**src/rtl/ir_blob_decoder.sv**
```systemverilog
// ir_blob_decoder: parses IR-camera extended-mode frames and extracts blob 0 position/size.
// Latency: x/y/size/xy_valid update one clock after the last byte of a frame.
// Backpressure: none; bytes are accepted whenever data_valid is high and are never stalled.
//
// Ports:
//   clk, reset          system clock, synchronous active-high reset
//   sof                 start-of-frame pulse (may coincide with the header byte)
//   data, data_valid    received byte stream from the I2C reader
//   x, y, size          last valid blob 0 position and size (held between updates)
//   xy_valid            one-cycle strobe when x/y/size load
//   tracking            high while a valid blob was seen within TIMEOUT cycles
//   frame_err           one-cycle strobe on an aborted frame or surplus bytes after a frame
module ir_blob_decoder #(
  parameter int NUM_BLOBS = 4,
  parameter int TIMEOUT   = 1200000,
  parameter int RESET_X   = 512,
  parameter int RESET_Y   = 384
) (
  input  logic       clk,
  input  logic       reset,
  input  logic       sof,
  input  logic [7:0] data,
  input  logic       data_valid,
  output logic [9:0] x,
  output logic [9:0] y,
  output logic [3:0] size,
  output logic       xy_valid,
  output logic       tracking,
  output logic       frame_err
);

  localparam int BLOB_BYTES = 3 * NUM_BLOBS;
  localparam int CW         = (BLOB_BYTES > 2) ? $clog2(BLOB_BYTES) : 2;
  localparam int TW         = (TIMEOUT > 1) ? $clog2(TIMEOUT) : 1;

  localparam logic [CW-1:0] LAST_IDX = CW'(BLOB_BYTES - 1);
  localparam logic [TW-1:0] TO_LAST  = TW'(TIMEOUT - 1);

  typedef enum logic [1:0] {IDLE, HEADER, BLOB, DONE} state_t;

  state_t        state;
  logic [CW-1:0] cnt;
  logic [TW-1:0] to_cnt;
  logic          extra_seen;   // surplus byte already flagged for this frame
  logic [7:0]    stg_b0;
  logic [7:0]    stg_b1;
  logic [7:0]    stg_b2;

  // Candidate blob 0. When there is only one blob record the third byte is
  // also the last byte of the frame, so it is taken straight off the bus.
  logic [7:0] b2_now;
  logic [9:0] cand_x;
  logic [9:0] cand_y;
  logic       cand_present;

  always_comb begin
    b2_now       = (cnt == CW'(2)) ? data : stg_b2;
    cand_x       = {b2_now[5:4], stg_b0};
    cand_y       = {b2_now[7:6], stg_b1};
    cand_present = !((cand_x == 10'h3FF) && (cand_y == 10'h3FF));
  end

  always_ff @(posedge clk) begin
    if (reset) begin
      state      <= IDLE;
      cnt        <= '0;
      to_cnt     <= '0;
      extra_seen <= 1'b0;
      stg_b0     <= '0;
      stg_b1     <= '0;
      stg_b2     <= '0;
      x          <= 10'(RESET_X);
      y          <= 10'(RESET_Y);
      size       <= '0;
      xy_valid   <= 1'b0;
      tracking   <= 1'b0;
      frame_err  <= 1'b0;
    end else begin
      xy_valid  <= 1'b0;
      frame_err <= 1'b0;

      // Timeout: saturating count while tracking; a blob update below
      // overrides both the count and the tracking flag.
      if (tracking) begin
        if (to_cnt == TO_LAST) begin
          tracking <= 1'b0;
        end else begin
          to_cnt <= to_cnt + TW'(1);
        end
      end

      if (sof) begin
        // A new frame always wins, even over the last byte of the current one.
        if ((state == HEADER) || (state == BLOB)) begin
          frame_err <= 1'b1;
        end
        cnt        <= '0;
        extra_seen <= 1'b0;
        // A byte arriving with sof is that frame's header byte.
        state      <= data_valid ? BLOB : HEADER;
      end else begin
        case (state)
          IDLE: begin
            // Orphan bytes before any frame are dropped silently.
          end
          HEADER: begin
            if (data_valid) begin
              state <= BLOB;
              cnt   <= '0;
            end
          end
          BLOB: begin
            if (data_valid) begin
              if (cnt == CW'(0)) stg_b0 <= data;
              if (cnt == CW'(1)) stg_b1 <= data;
              if (cnt == CW'(2)) stg_b2 <= data;
              if (cnt == LAST_IDX) begin
                state      <= DONE;
                extra_seen <= 1'b0;
                if (cand_present) begin
                  x        <= cand_x;
                  y        <= cand_y;
                  size     <= b2_now[3:0];
                  xy_valid <= 1'b1;
                  tracking <= 1'b1;
                  to_cnt   <= '0;
                end
              end else begin
                cnt <= cnt + CW'(1);
              end
            end
          end
          DONE: begin
            if (data_valid && !extra_seen) begin
              frame_err  <= 1'b1;
              extra_seen <= 1'b1;
            end
          end
        endcase
      end
    end
  end

endmodule

```
**config.mk**
```make
export PLATFORM = asap7
export DESIGN_NAME = ir_blob_decoder
export DESIGN_NICKNAME = d
export VERILOG_FILES = /design/src/rtl/ir_blob_decoder.sv
export SDC_FILE = /design/constraint.sdc
export NUM_CORES = 1
export LEC_CHECK = 0
export BUFFER_PORTS_ARGS = -buffer_cell BUFx2_ASAP7_75t_R
export CORE_MARGIN = 1.5
export CORE_UTILIZATION = 35
export CORNER = TC
export DETAILED_ROUTE_END_ITERATION = 7
export PLACE_DENSITY = 0.5
export SLEW_MARGIN = 0
export SYNTH_ARGS = -nofsm -noshare
export SYNTH_HDL_FRONTEND = slang
export SYNTH_SLANG_ARGS = --single-unit
```
**constraint.sdc**
```tcl
# times in ps, capacitances in fF
create_clock -name clk -period 655 [get_ports clk]
set_input_delay 98.25 -clock clk [delete_from_list [all_inputs] [get_ports clk]]
set_output_delay 98.25 -clock clk [all_outputs]
set_load 5 [all_outputs]
```
=== After elaboration in Yosys (flattened, before gate mapping) ===
Index checks and enable logic that the tools add are counted.

* Latch bits: 0
* Bits in registers: 79
* Memories: 0
* RAM bits: 0
* ROM bits: 0
* Word-level logic and storage cells: 88
* Input port bits: 12

* Muxes and demuxes: 34
* Magnitude comparators: 0
* Div/mod/pow operators: 0
* Bitwise gates (word level): 5
* Reductions and logical operators: 17
* Equal/unequal tests: 17
* $mul: 0
* Add/sub/neg operators: 2
* Shift operators: 0

{| class="wikitable"
|+ Operators with widths
! kind !! number
|-
| $mux 21 || 7
|-
| $add 21x1->21 const B || 1
|-
| $eq 21x21->1 const B || 1
|-
| $eq 10x10->1 const B || 2
|-
| $reduce_and 4->1 || 5
|-
| $mux 1 || 15
|-
| $mux 4 || 3
|-
| $mux 2 || 5
|-
| $mux 8 || 1
|-
| $ne 2x2->1 const B || 4
|-
| $pmux 4 s2 || 1
|-
| $ne 3x3->1 const B || 2
|-
| $not 1->1 || 5
|-
| $reduce_and 5->1 || 1
|-
| $reduce_or 5->1 || 1
|-
| $add 4x1->4 const B || 1
|-
| $eq 2x2->1 const B || 2
|-
| $eq 4x1->1 const B || 1
|-
| $eq 4x2->1 const B || 1
|-
| $eq 4x4->1 const B || 1
|-
| $logic_not 4->1 || 1
|-
| $pmux 2 s2 || 1
|-
| $reduce_bool 2->1 || 2
|-
| $ne 3x2->1 const B || 1
|-
| other kinds (9) || 10
|}

=== Depth between registers and ports, before layout ===
Gate-level depths: netlist of the first run.

* Word-level depth: 9
* Mapped depth: 8
* Mapped depth without buffers: 6

=== Worst setup path after synthesis of the first run ===
OpenSTA, ideal clock, no wires.

* Path kind: input to register
* From: in data_valid
* To: reg stg_b0[7]
* Library setup time: 20.1 ps
* Cell stages on the path: 8
* Arrival: 320.7 ps
* Path slack: 314.1 ps
* Path buffers: 3
* Path through: BUFx2 -> INVx1 -> OR3x1 -> OR3x1 -> BUFx2 -> BUFx2 -> NAND2x1 -> OA211x2

* Word-level cells in the longest chain between the ends: 1

{| class="wikitable"
|+ RTL lines
! what !! line !! RTL
|-
| start: declaration || 23 || <nowiki>input logic data_valid,</nowiki>
|-
| $reduce_and 4->1 (no line) || n/a ||
|-
| end signal: assignment || 114 || <nowiki>if (cnt == CW'(0)) stg_b0 <= data;</nowiki>
|-
| end: declaration || 45 || <nowiki>logic [7:0] stg_b0;</nowiki>
|}

Every way passes these cells.
A chain may end at the register's enable or synchronous reset.

=== Worst setup path after layout of the first run ===
* From: reg cnt[0]
* To: reg y[1]

* Word-level cells in the longest chain between the ends: 6

{| class="wikitable"
|+ RTL lines
! what !! line !! RTL
|-
| start: declaration || 42 || <nowiki>logic [CW-1:0] cnt;</nowiki>
|-
| start signal: assignment || 129 || <nowiki>cnt <= cnt + CW'(1);</nowiki>
|-
| $eq 4x2->1 || 57 || <nowiki>b2_now = (cnt == CW'(2)) ? data : stg_b2;</nowiki>
|-
| $mux 8 || n/a ||
|-
| $eq 10x10->1 || 60 || <nowiki>cand_present = !((cand_x == 10'h3FF) && (cand_y == 10'h3FF));</nowiki>
|-
| $logic_and 1x1->1 || 60 ||
|-
| $not 1->1 (no line) || n/a ||
|-
| $reduce_and 5->1 (no line) * || n/a ||
|-
| end signal: assignment || 73 || <nowiki>y <= 10'(RESET_Y);</nowiki>
|-
| end signal: assignment || 122 || <nowiki>y <= cand_y;</nowiki>
|-
| end: declaration || 25 || <nowiki>output logic [9:0] y,</nowiki>
|}

Every way passes the cells marked *; elsewhere a longest branch is shown, timed or not.

==> impl_metrics.ini, run 1 <==
[status]
status = finished, final reports clean

[grt]
grt_pass1_wl_mm = 1.51
grt_start_max_net_pins = 28
grt_pass1_vias = 3091
grt_usage = 0.0521
grt.overflow.total = 0

[worst_setup_path]
crit_type = register to register
cp_slowest_cell = AO21x1
slowest_delay_ps = 99
crit_arrival_ps = 409
worst-path-max-fanout = 18
required_ps = 701
start_kind = register
path_cells = INVx1, OR5x1, AO211x2, AO21x1, OAI22x1
end_kind = register

[floorplanning]
dieArea_um2 = 227
initial_core_util = 0.357
num_rows = 44
boundaryPins = 39
die_x_um = 15.1
core_um2 = 143
fp.dieH_um = 15.1

[sta]
tightest_slew_ps = 244
grt_setup_unrepaired = no
fin_crit_ps = 363
finalHoldViolations = 0
clock_skew_ps = 4.63
finalSetupViolCount = 0
min_period_over_period = 0.554
fin_setup_tns_ps = 0
fmax_mhz = 2760
slew-limit-headroom = 0.239
drv_slew = 0
hold-worst-slack_ps = 52.2

[clock_network]
cts.htree.levels = 3
cts_buffers = 9
clockBufferDepth = 2
cts_resized = 0
cts_tree = done
clock_latency_ps = 64
holdBufCountCts = 0
cts_root_buf = BUFx4
path_clk_slew_ps = 25
post-cts-setup-buffer-count = 0
numClockSinks = 79

[yosys]
synth_seq_cells = 79
netlist_instances = 377
syn_avg_cell_area_um2 = 0.135
syn_nets = 389
yosysSeqAreaShare = 0.451
synth.distinct_cells = 34
yosys_warnings = 1
syn-cell-area_um2 = 51.1

[drt]
m2Wirelength_um = 430
dr_total_vias = 3331
drc = 0
m3_length_um = 435
routed.top_layer = M5
m4_length_um = 42
viasPerCell = 6.66
avgRoutedWirePerCell_um = 1.90
ant_nets = 0
routed_wl_um = 949
drt_iter0_drc = 47
drt_first_pass_iters = 2

[place]
gp_congestion = 0.508
numPortBuffers = 38
place_inst = 484
dp.final_hpwl_um = 676

[final_layout]
nets = 420
diodes = 0
fillCellCount = 703
drive_above_1_share = 0.303
final_common_cell = DFFHQNx1
seq_area_um2 = 23.0
area_growth_pct = 11.3
fin_cells = 500
multi_input_area_um2 = 24.1
post-route-util = 0.397
most-common-layout-cells = DFFHQNx1, INVx1, NAND2x1

[worst_hold_path]
hp-class = register to register

[power_and_ir_drop]
power.density_nw_per_um2 = 4530
ir_worst_vdd_uv = 1020
leakage_nw = 51.5
power.total_mw = 0.258

[run]
maxCapViolCount = 0
-- worst max-delay path, delay by kind of cell (launching register included) --
family | cells | cell delay, ps
AO/OA/AOI/OAI | 3 | 166
buffers and inverters | 1 | 35
flip-flops | 1 | 84
AND/OR/NAND/NOR | 1 | 48
-- layer usage --
layer,track usage,vias up
M7,0,-
M6,0,0
M5,0.0232,0
M4,0.0149,40
M3,0.0945,130
M2,0.122,1802
M1,-,1359
-- final cells by class --
class                           count  share of cell area
Multi-Input combinational cell    227               0.424
Timing Repair Buffer               39              0.0513
Tap cell                           88              0.0451
Clock buffer                       14              0.0328
Sequential cell                    79               0.405
Inverter                           52              0.0405
Clock inverter                      1             0.00128
-- metrics by stage --
stage / worst slack [ps] / area, µm²
after floorplan: 314 / 51.1
after global placement: 267 / 54.8
after detailed placement: 263 / 54.8
after CTS: 286 / 56.7
after global routing: 279 / 56.8
final: 292 / 56.8
-- kinds of logic after synthesis --
family / share of synthesized area
and+or+nand+nor: 0.241
xor gates and xnor gates: 0.0157
buffers and inverters: 0.0774
DFF: 0.451
AOI/OAI and AO/OA: 0.215
-- synthesized netlist by cell type --
cell	instances	share of area
DFFHQNx1	79	0.45
INVx1	51	0.044
NAND2x1	45	0.077
OA211x2	25	0.057
AO21x1	18	0.031
AND3x1	17	0.029
OAI22x1	17	0.049
OR3x1	14	0.024
AND2x2	13	0.022
BUFx2	13	0.019
NOR2x1	10	0.017
OR4x1	9	0.018
AND3x2	7	0.014
OR2x2	7	0.012
OR5x1	7	0.016
OA21x2	5	0.010
AO32x1	4	0.0091
AOI21x1	4	0.0091
OAI21x1	4	0.0091
XOR2x2	4	0.013
AOI22x1	3	0.0086
BUFx3	3	0.0051
BUFx6f	3	0.0086
OA31x2	3	0.013
AND4x1	2	0.0040
AO31x2	2	0.0091
AND5x1	1	0.0023
AO211x2	1	0.0046
AO22x1	1	0.0026
AOI211x1	1	0.0034
INVx3	1	0.0014
NAND2x2	1	0.0029
OR4x2	1	0.0023
XNOR2x2	1	0.0031
-- state kept, by name, indices dropped and copies added (netlist names) --
| signal | cells |
|---|---|
| stg_b1 | 8 |
| state | 2 |
| xy_valid | 1 |
| y | 10 |
| extra_seen | 1 |
| frame_err | 1 |
| stg_b0 | 8 |
| to_cnt | 21 |
| cnt | 4 |
| size | 4 |
| stg_b2 | 8 |
| tracking | 1 |
| x | 10 |
-- where the power goes --
group	internal [mW]	switching [mW]
Sequential	0.143	0.00110
Clock	0.0539	0.0486
Combinational	0.00393	0.00714
-- path summary, 6_finish.rpt --
| kind | slack (ps) | to | cells past startpoint | startpoint |
|---|---|---|---|---|
| worst max-delay path | 292 | y[1] | 5 | cnt[0] |
| worst min register to register | 52 | y[3] | 1 | y[3] |
| worst min-delay path | 52 | y[3] | 1 | y[3] |
| worst max register to register | 292 | y[1] | 5 | cnt[0] |
Power figures use the tool's default switching activity.
==> inputs of run 2 (changes only) <==
--- a/config.mk
+++ b/config.mk
@@ -10,7 +10,7 @@
 export CORE_UTILIZATION = 35
 export CORNER = TC
 export DETAILED_ROUTE_END_ITERATION = 7
-export PLACE_DENSITY = 0.5
+export PLACE_DENSITY = 0.52
 export SLEW_MARGIN = 0
 export SYNTH_ARGS = -nofsm -noshare
 export SYNTH_HDL_FRONTEND = slang
==> constraint.sdc (replaced) <==
# times in ps, capacitances in fF
create_clock -name clk -period 310 [get_ports clk]
set_input_delay 46.5 -clock clk [delete_from_list [all_inputs] [get_ports clk]]
set_output_delay 46.5 -clock clk [all_outputs]
set_load 5 [all_outputs]
==> run 2 against run 1 <==
Sequential power increased by 110%. Sequential share of layout area decreased by 1.8 points. Total power increased by 120%. Setup slack got worse by 280 ps. Fmax increased by 20%. Core utilization increased by 1.8 points. Final cell count increased by 5.4%. Register-to-register slack got worse by 280 ps. Worst hold slack got worse by 37 ps. Cell area increased by 4.6%. Critical path type unchanged. Largest cell class unchanged. Largest power group unchanged.
==> impl_metrics.ini, run 2 (same netlist as run 1, synthesis figures left out) <==
[clock_network]
cts.htree.levels = 3
post-cts-setup-buffer-count = 0
cts_resized = 0
holdBufCountCts = 1
cts_tree = done
clockBufferDepth = 2
path_clk_slew_ps = 25
cts_root_buf = BUFx4
clock_latency_ps = 64
numClockSinks = 79
cts_buffers = 9

[place]
place_area_um2 = 57.2
gp_congestion = 0.515
dp.final_hpwl_um = 697
numPortBuffers = 38

[status]
status = finished, final reports clean

[final_layout]
multi_input_area_um2 = 24.1
largest_register_ff_count = 21
post-route-util = 0.416
largestRegisters = to_cnt x21, x x10, y x10
seq_area_um2 = 23.0
diodes = 0
most-common-layout-cells = DFFHQNx1, INVx1, NAND2x1
area_growth_pct = 16.5
final_cell_area_um2 = 59.5
final_common_cell = DFFHQNx1
nets = 446
drive_above_1_share = 0.346
largest-register = to_cnt
fillCellCount = 712

[sta]
drv_slew = 0
fmax_mhz = 3300
grt_setup_unrepaired = no
finalHoldViolations = 0
clock_skew_ps = 4.46
hold-worst-slack_ps = 15.0
fin_setup_tns_ps = 0
min_period_over_period = 0.977
tightest_slew_ps = 104
slew-limit-headroom = 0.676
finalSetupViolCount = 0
fin_crit_ps = 303

[floorplanning]
fp.dieH_um = 15.1
num_rows = 44
dieArea_um2 = 227
die_x_um = 15.1
initial_core_util = 0.357
core_um2 = 143
boundaryPins = 39

[worst_hold_path]
hp-class = input port to register
min_path_cells = 3

[worst_setup_path]
cp.depth = 5
path_cells = OR5x1, OR4x2, OA31x2, XNOR2x2, AND2x2
cp_top_family = simple AND/OR/NAND/NOR gates
r2r.worst_path.cells = 5
end_kind = register
required_ps = 362
crit_arrival_ps = 355
crit_type = register to register
crit_buf_inv = 0
start_kind = register
slowest_delay_ps = 67
cp_slowest_cell = OR5x1
worst-path-max-fanout = 15

[power_and_ir_drop]
leakage_nw = 57.0
ir_worst_vdd_uv = 2240
power.total_mw = 0.568
power.density_nw_per_um2 = 9540

[grt]
grt_usage = 0.0535
grt.overflow.total = 0
grt_start_max_net_pins = 28
grt_pass1_vias = 3215
grt_pass1_wl_mm = 1.55

[drt]
dr_total_vias = 3435
ant_nets = 0
drt_first_pass_iters = 2
drc = 0
routed_wl_um = 959
viasPerCell = 6.52
drt_iter0_drc = 83
avgRoutedWirePerCell_um = 1.82

[run]
maxCapViolCount = 0
[run 2: cell count changes in the layout (fill, tap and decap cells not counted)]
| cell | before | now |
|---|---|---|
| BUFx6f | 1 | 3 |
| BUFx2 | 39 | 40 |
| BUFx10 | 1 | 0 |
| BUFx3 | 0 | 23 |
| BUFx24 | 1 | 2 |
| BUFx4f | 2 | 1 |
| INVx3 | 2 | 4 |
[run 2: worst register-to-register path, delay by kind of cell (launching register included)]
kind | cells | stage delay, ps
AO/OA/AOI/OAI | 1 | 49
XOR/XNOR | 1 | 43
flip-flops | 1 | 57
AND/OR/NAND/NOR | 3 | 143
[run 2: area by class of cell]
cell class | count | area share
flip-flops and latches | 79 | 0.387
clock buffers | 13 | 0.0333
inverters | 52 | 0.0387
clock inverters | 3 | 0.00368
well taps | 88 | 0.0431
multi-input cells | 227 | 0.405
repair buffers | 65 | 0.0890
[run 2: layer usage]
layer | routed length [µm] | share of wire | vias up | track usage
M6 | 0 | 0 | 0 | 0
M2 | 425 | 0.44 | 1869 | 0.122
M7 | 0 | 0 | - | 0
M3 | 442 | 0.46 | 118 | 0.0988
M5 | 44 | 0.046 | 0 | 0.0257
M4 | 47 | 0.049 | 36 | 0.0161
M1 | - | - | 1412 | -
[run 2: path summary, 6_finish.rpt]
check / to / from / slack [ps]
worst max register to register: to_cnt[0] / to_cnt[4] / 7
worst max-delay path: to_cnt[0] / to_cnt[4] / 7
worst min-delay path: stg_b2[7] / data[7] / 15
worst min register to register: y[5] / y[5] / 52
[run 2: power breakdown]
part | internal, mW | switching, mW
combinational | 0.0104 | 0.0164
sequential | 0.302 | 0.00169
clock | 0.129 | 0.108
[run 2: per-stage QoR]
stage | setup WS, ps | instances
floorplan | 4.41 | 377
global placement | 13.3 | 510
detailed placement | 9.12 | 510
CTS | 8.82 | 527
global route | 2.09 | 527
finish | 7.18 | 527
==> inputs of run 3 (changes only) <==
--- a/config.mk
+++ b/config.mk
@@ -11,6 +11,7 @@
 export CORNER = TC
 export DETAILED_ROUTE_END_ITERATION = 7
 export PLACE_DENSITY = 0.52
+export SETUP_SLACK_MARGIN = 15.0
 export SLEW_MARGIN = 0
 export SYNTH_ARGS = -nofsm -noshare
 export SYNTH_HDL_FRONTEND = slang
==> run 3 against run 2 <==
Sequential share of layout area down 0.91 points. Critical path depth is 1 higher. Die area unchanged. Register-to-register slack better by 15 ps. Non-clock buffer count is 1 higher. Highest routed layer unchanged. Core utilization is 1.0 points higher. Sequential cell count did not move. Cell area up 2.5%. Fmax rose by 5.0%. Wire length up 2.0%. Clock-buffer cell count up 2. Final cell count increased by 0.38%.
==> impl_metrics.ini, run 3 (same netlist as run 1, synthesis figures left out) <==
[sta]
finalSetupViolCount = 0
fin_crit_ps = 288
slew-limit-headroom = 0.668
tightest_slew_ps = 106
drv_slew = 0
min_period_over_period = 0.930
clock_skew_ps = 4.67
finalHoldViolations = 0
fin_setup_tns_ps = 0
fmax_mhz = 3470
grt_setup_unrepaired = yes
hold-worst-slack_ps = 14.4

[drt]
drt_first_pass_iters = 3
drt_iter0_drc = 104
dr_total_vias = 3383
drc = 0
avgRoutedWirePerCell_um = 1.85
ant_nets = 0
viasPerCell = 6.40
routed_wl_um = 978

[final_layout]
largest_register_ff_count = 21
seq_area_um2 = 23.1
diodes = 0
nets = 448
most-common-layout-cells = DFFHQNx1, INVx1, NAND2x1
largest-register = to_cnt
final_common_cell = DFFHQNx1
multi_input_area_um2 = 24.3
fin_cells = 529
post-route-util = 0.426
area_growth_pct = 19.4
drive_above_1_share = 0.351
fillCellCount = 759
largestRegisters = to_cnt x21, x x10, y x10
final_cell_area_um2 = 61.0

[power_and_ir_drop]
p_comb_frac = 0.040
ir_worst_vdd_uv = 2620
power_frac_seq = 0.458
pwr-share-clk = 0.502
p_int_mw = 0.529
power.density_nw_per_um2 = 10900
leakage_nw = 59.7
switchingPower_mw = 0.133
switching_share = 0.201

[grt]
use_m3 = 0.0985
grt_pass1_vias = 3183
grt_start_max_net_pins = 28
grt_usage = 0.0527
busiest_layer = M2
grt.overflow.total = 0
grt_pass1_wl_mm = 1.53
use_m2 = 0.119
grt_util_m4 = 0.0172

[run]
maxCapViolCount = 0

[worst_setup_path]
start_kind = register
endpoint = to_cnt[16]
crit_type = register to register
r2r.worst_path.cells = 6
critPathLaunch = to_cnt[2]
worst-path-max-fanout = 5
reg2reg_from = to_cnt[2]
end_kind = register
rrSetupSlack_ps = 22
crit_arrival_ps = 341
r2r_end = to_cnt[16]
required_ps = 362

[place]
place_inst = 511
place_area_um2 = 57.4
gp_congestion = 0.515
numPortBuffers = 38
dp.final_hpwl_um = 701

[worst_hold_path]
hp-class = input port to register

[clock_network]
path_clk_slew_ps = 27
clock_latency_ps = 65
numClockSinks = 79
cts_buffers = 9
post-cts-setup-buffer-count = 0
cts_tree = done
cts_root_buf = BUFx4
cts.htree.levels = 3
clockBufferDepth = 2

[status]
status = finished, final reports clean

[floorplanning]
fp.dieH_um = 15.1
die_x_um = 15.1
boundaryPins = 39
initial_core_util = 0.357
core_um2 = 143
dieArea_um2 = 227
num_rows = 44
[run 3: cell types whose count changed in the layout (fill, tap and decap cells not counted), sizes merged]
cell  before  now
BUF       78   81
INV       55   53
OA31       3    4
[run 3: routing by layer]
metal	routed length (µm)	part of all wire
M2	430	0.44
M5	36	0.037
M3	455	0.47
M6	0	0
M7	0	0
M4	56	0.057
[run 3: critical path: stages (launching register included)]
cell and delay, ps:
DFFHQNx1 59, OR5x1 56, OR4x2 59, BUFx3 27, OR3x1 35, NAND2x1 13, AND3x1 25
[run 3: area by class of cell]
| type | count | area share |
|---|---|---|
| well taps | 88 | 0.0421 |
| clock buffers | 15 | 0.0521 |
| flip-flops and latches | 79 | 0.378 |
| clock inverters | 1 | 0.00191 |
| multi-input cells | 228 | 0.399 |
| inverters | 52 | 0.0378 |
| repair buffers | 66 | 0.0892 |
[run 3: power by group through the flow]
stage	registers [mW]	clock network [mW]	logic, mW
finish	0.303	0.333	0.0266
global route	0.303	0.345	0.0281
CTS	0.303	0.338	0.0269
detailed placement	0.317	0	0.0266
global placement	0.317	0	0.0265
floorplan	0.317	0	0.0187
[run 3: timing repair]
action	CTS	global route
resized for setup	0	1
hold buffers	1	0
hold endpoints to repair	2	0
setup endpoints to repair	0	5
[run 3: worst min-delay path by stage]
stage,startpoint,end,slack [ps],depth (start not counted)
2_1_floorplan,x[8],x[8],51,1
3_3_place_gp,y[5],y[5],52,1
3_5_place_dp,y[5],y[5],52,1
4_1_cts,reset,stg_b2[7],11,3
5_1_grt,reset,stg_b2[7],11,3
6_report,reset,stg_b2[7],14,3
[run 3: stage by stage]
stage | total power, mW | setup WS [ps]
after global routing | 0.677 | 14.8
final | 0.663 | 21.7
after CTS | 0.668 | 19.7
after floorplan | 0.335 | 4.51
after detailed placement | 0.343 | 18.4
after global placement | 0.343 | 22.2
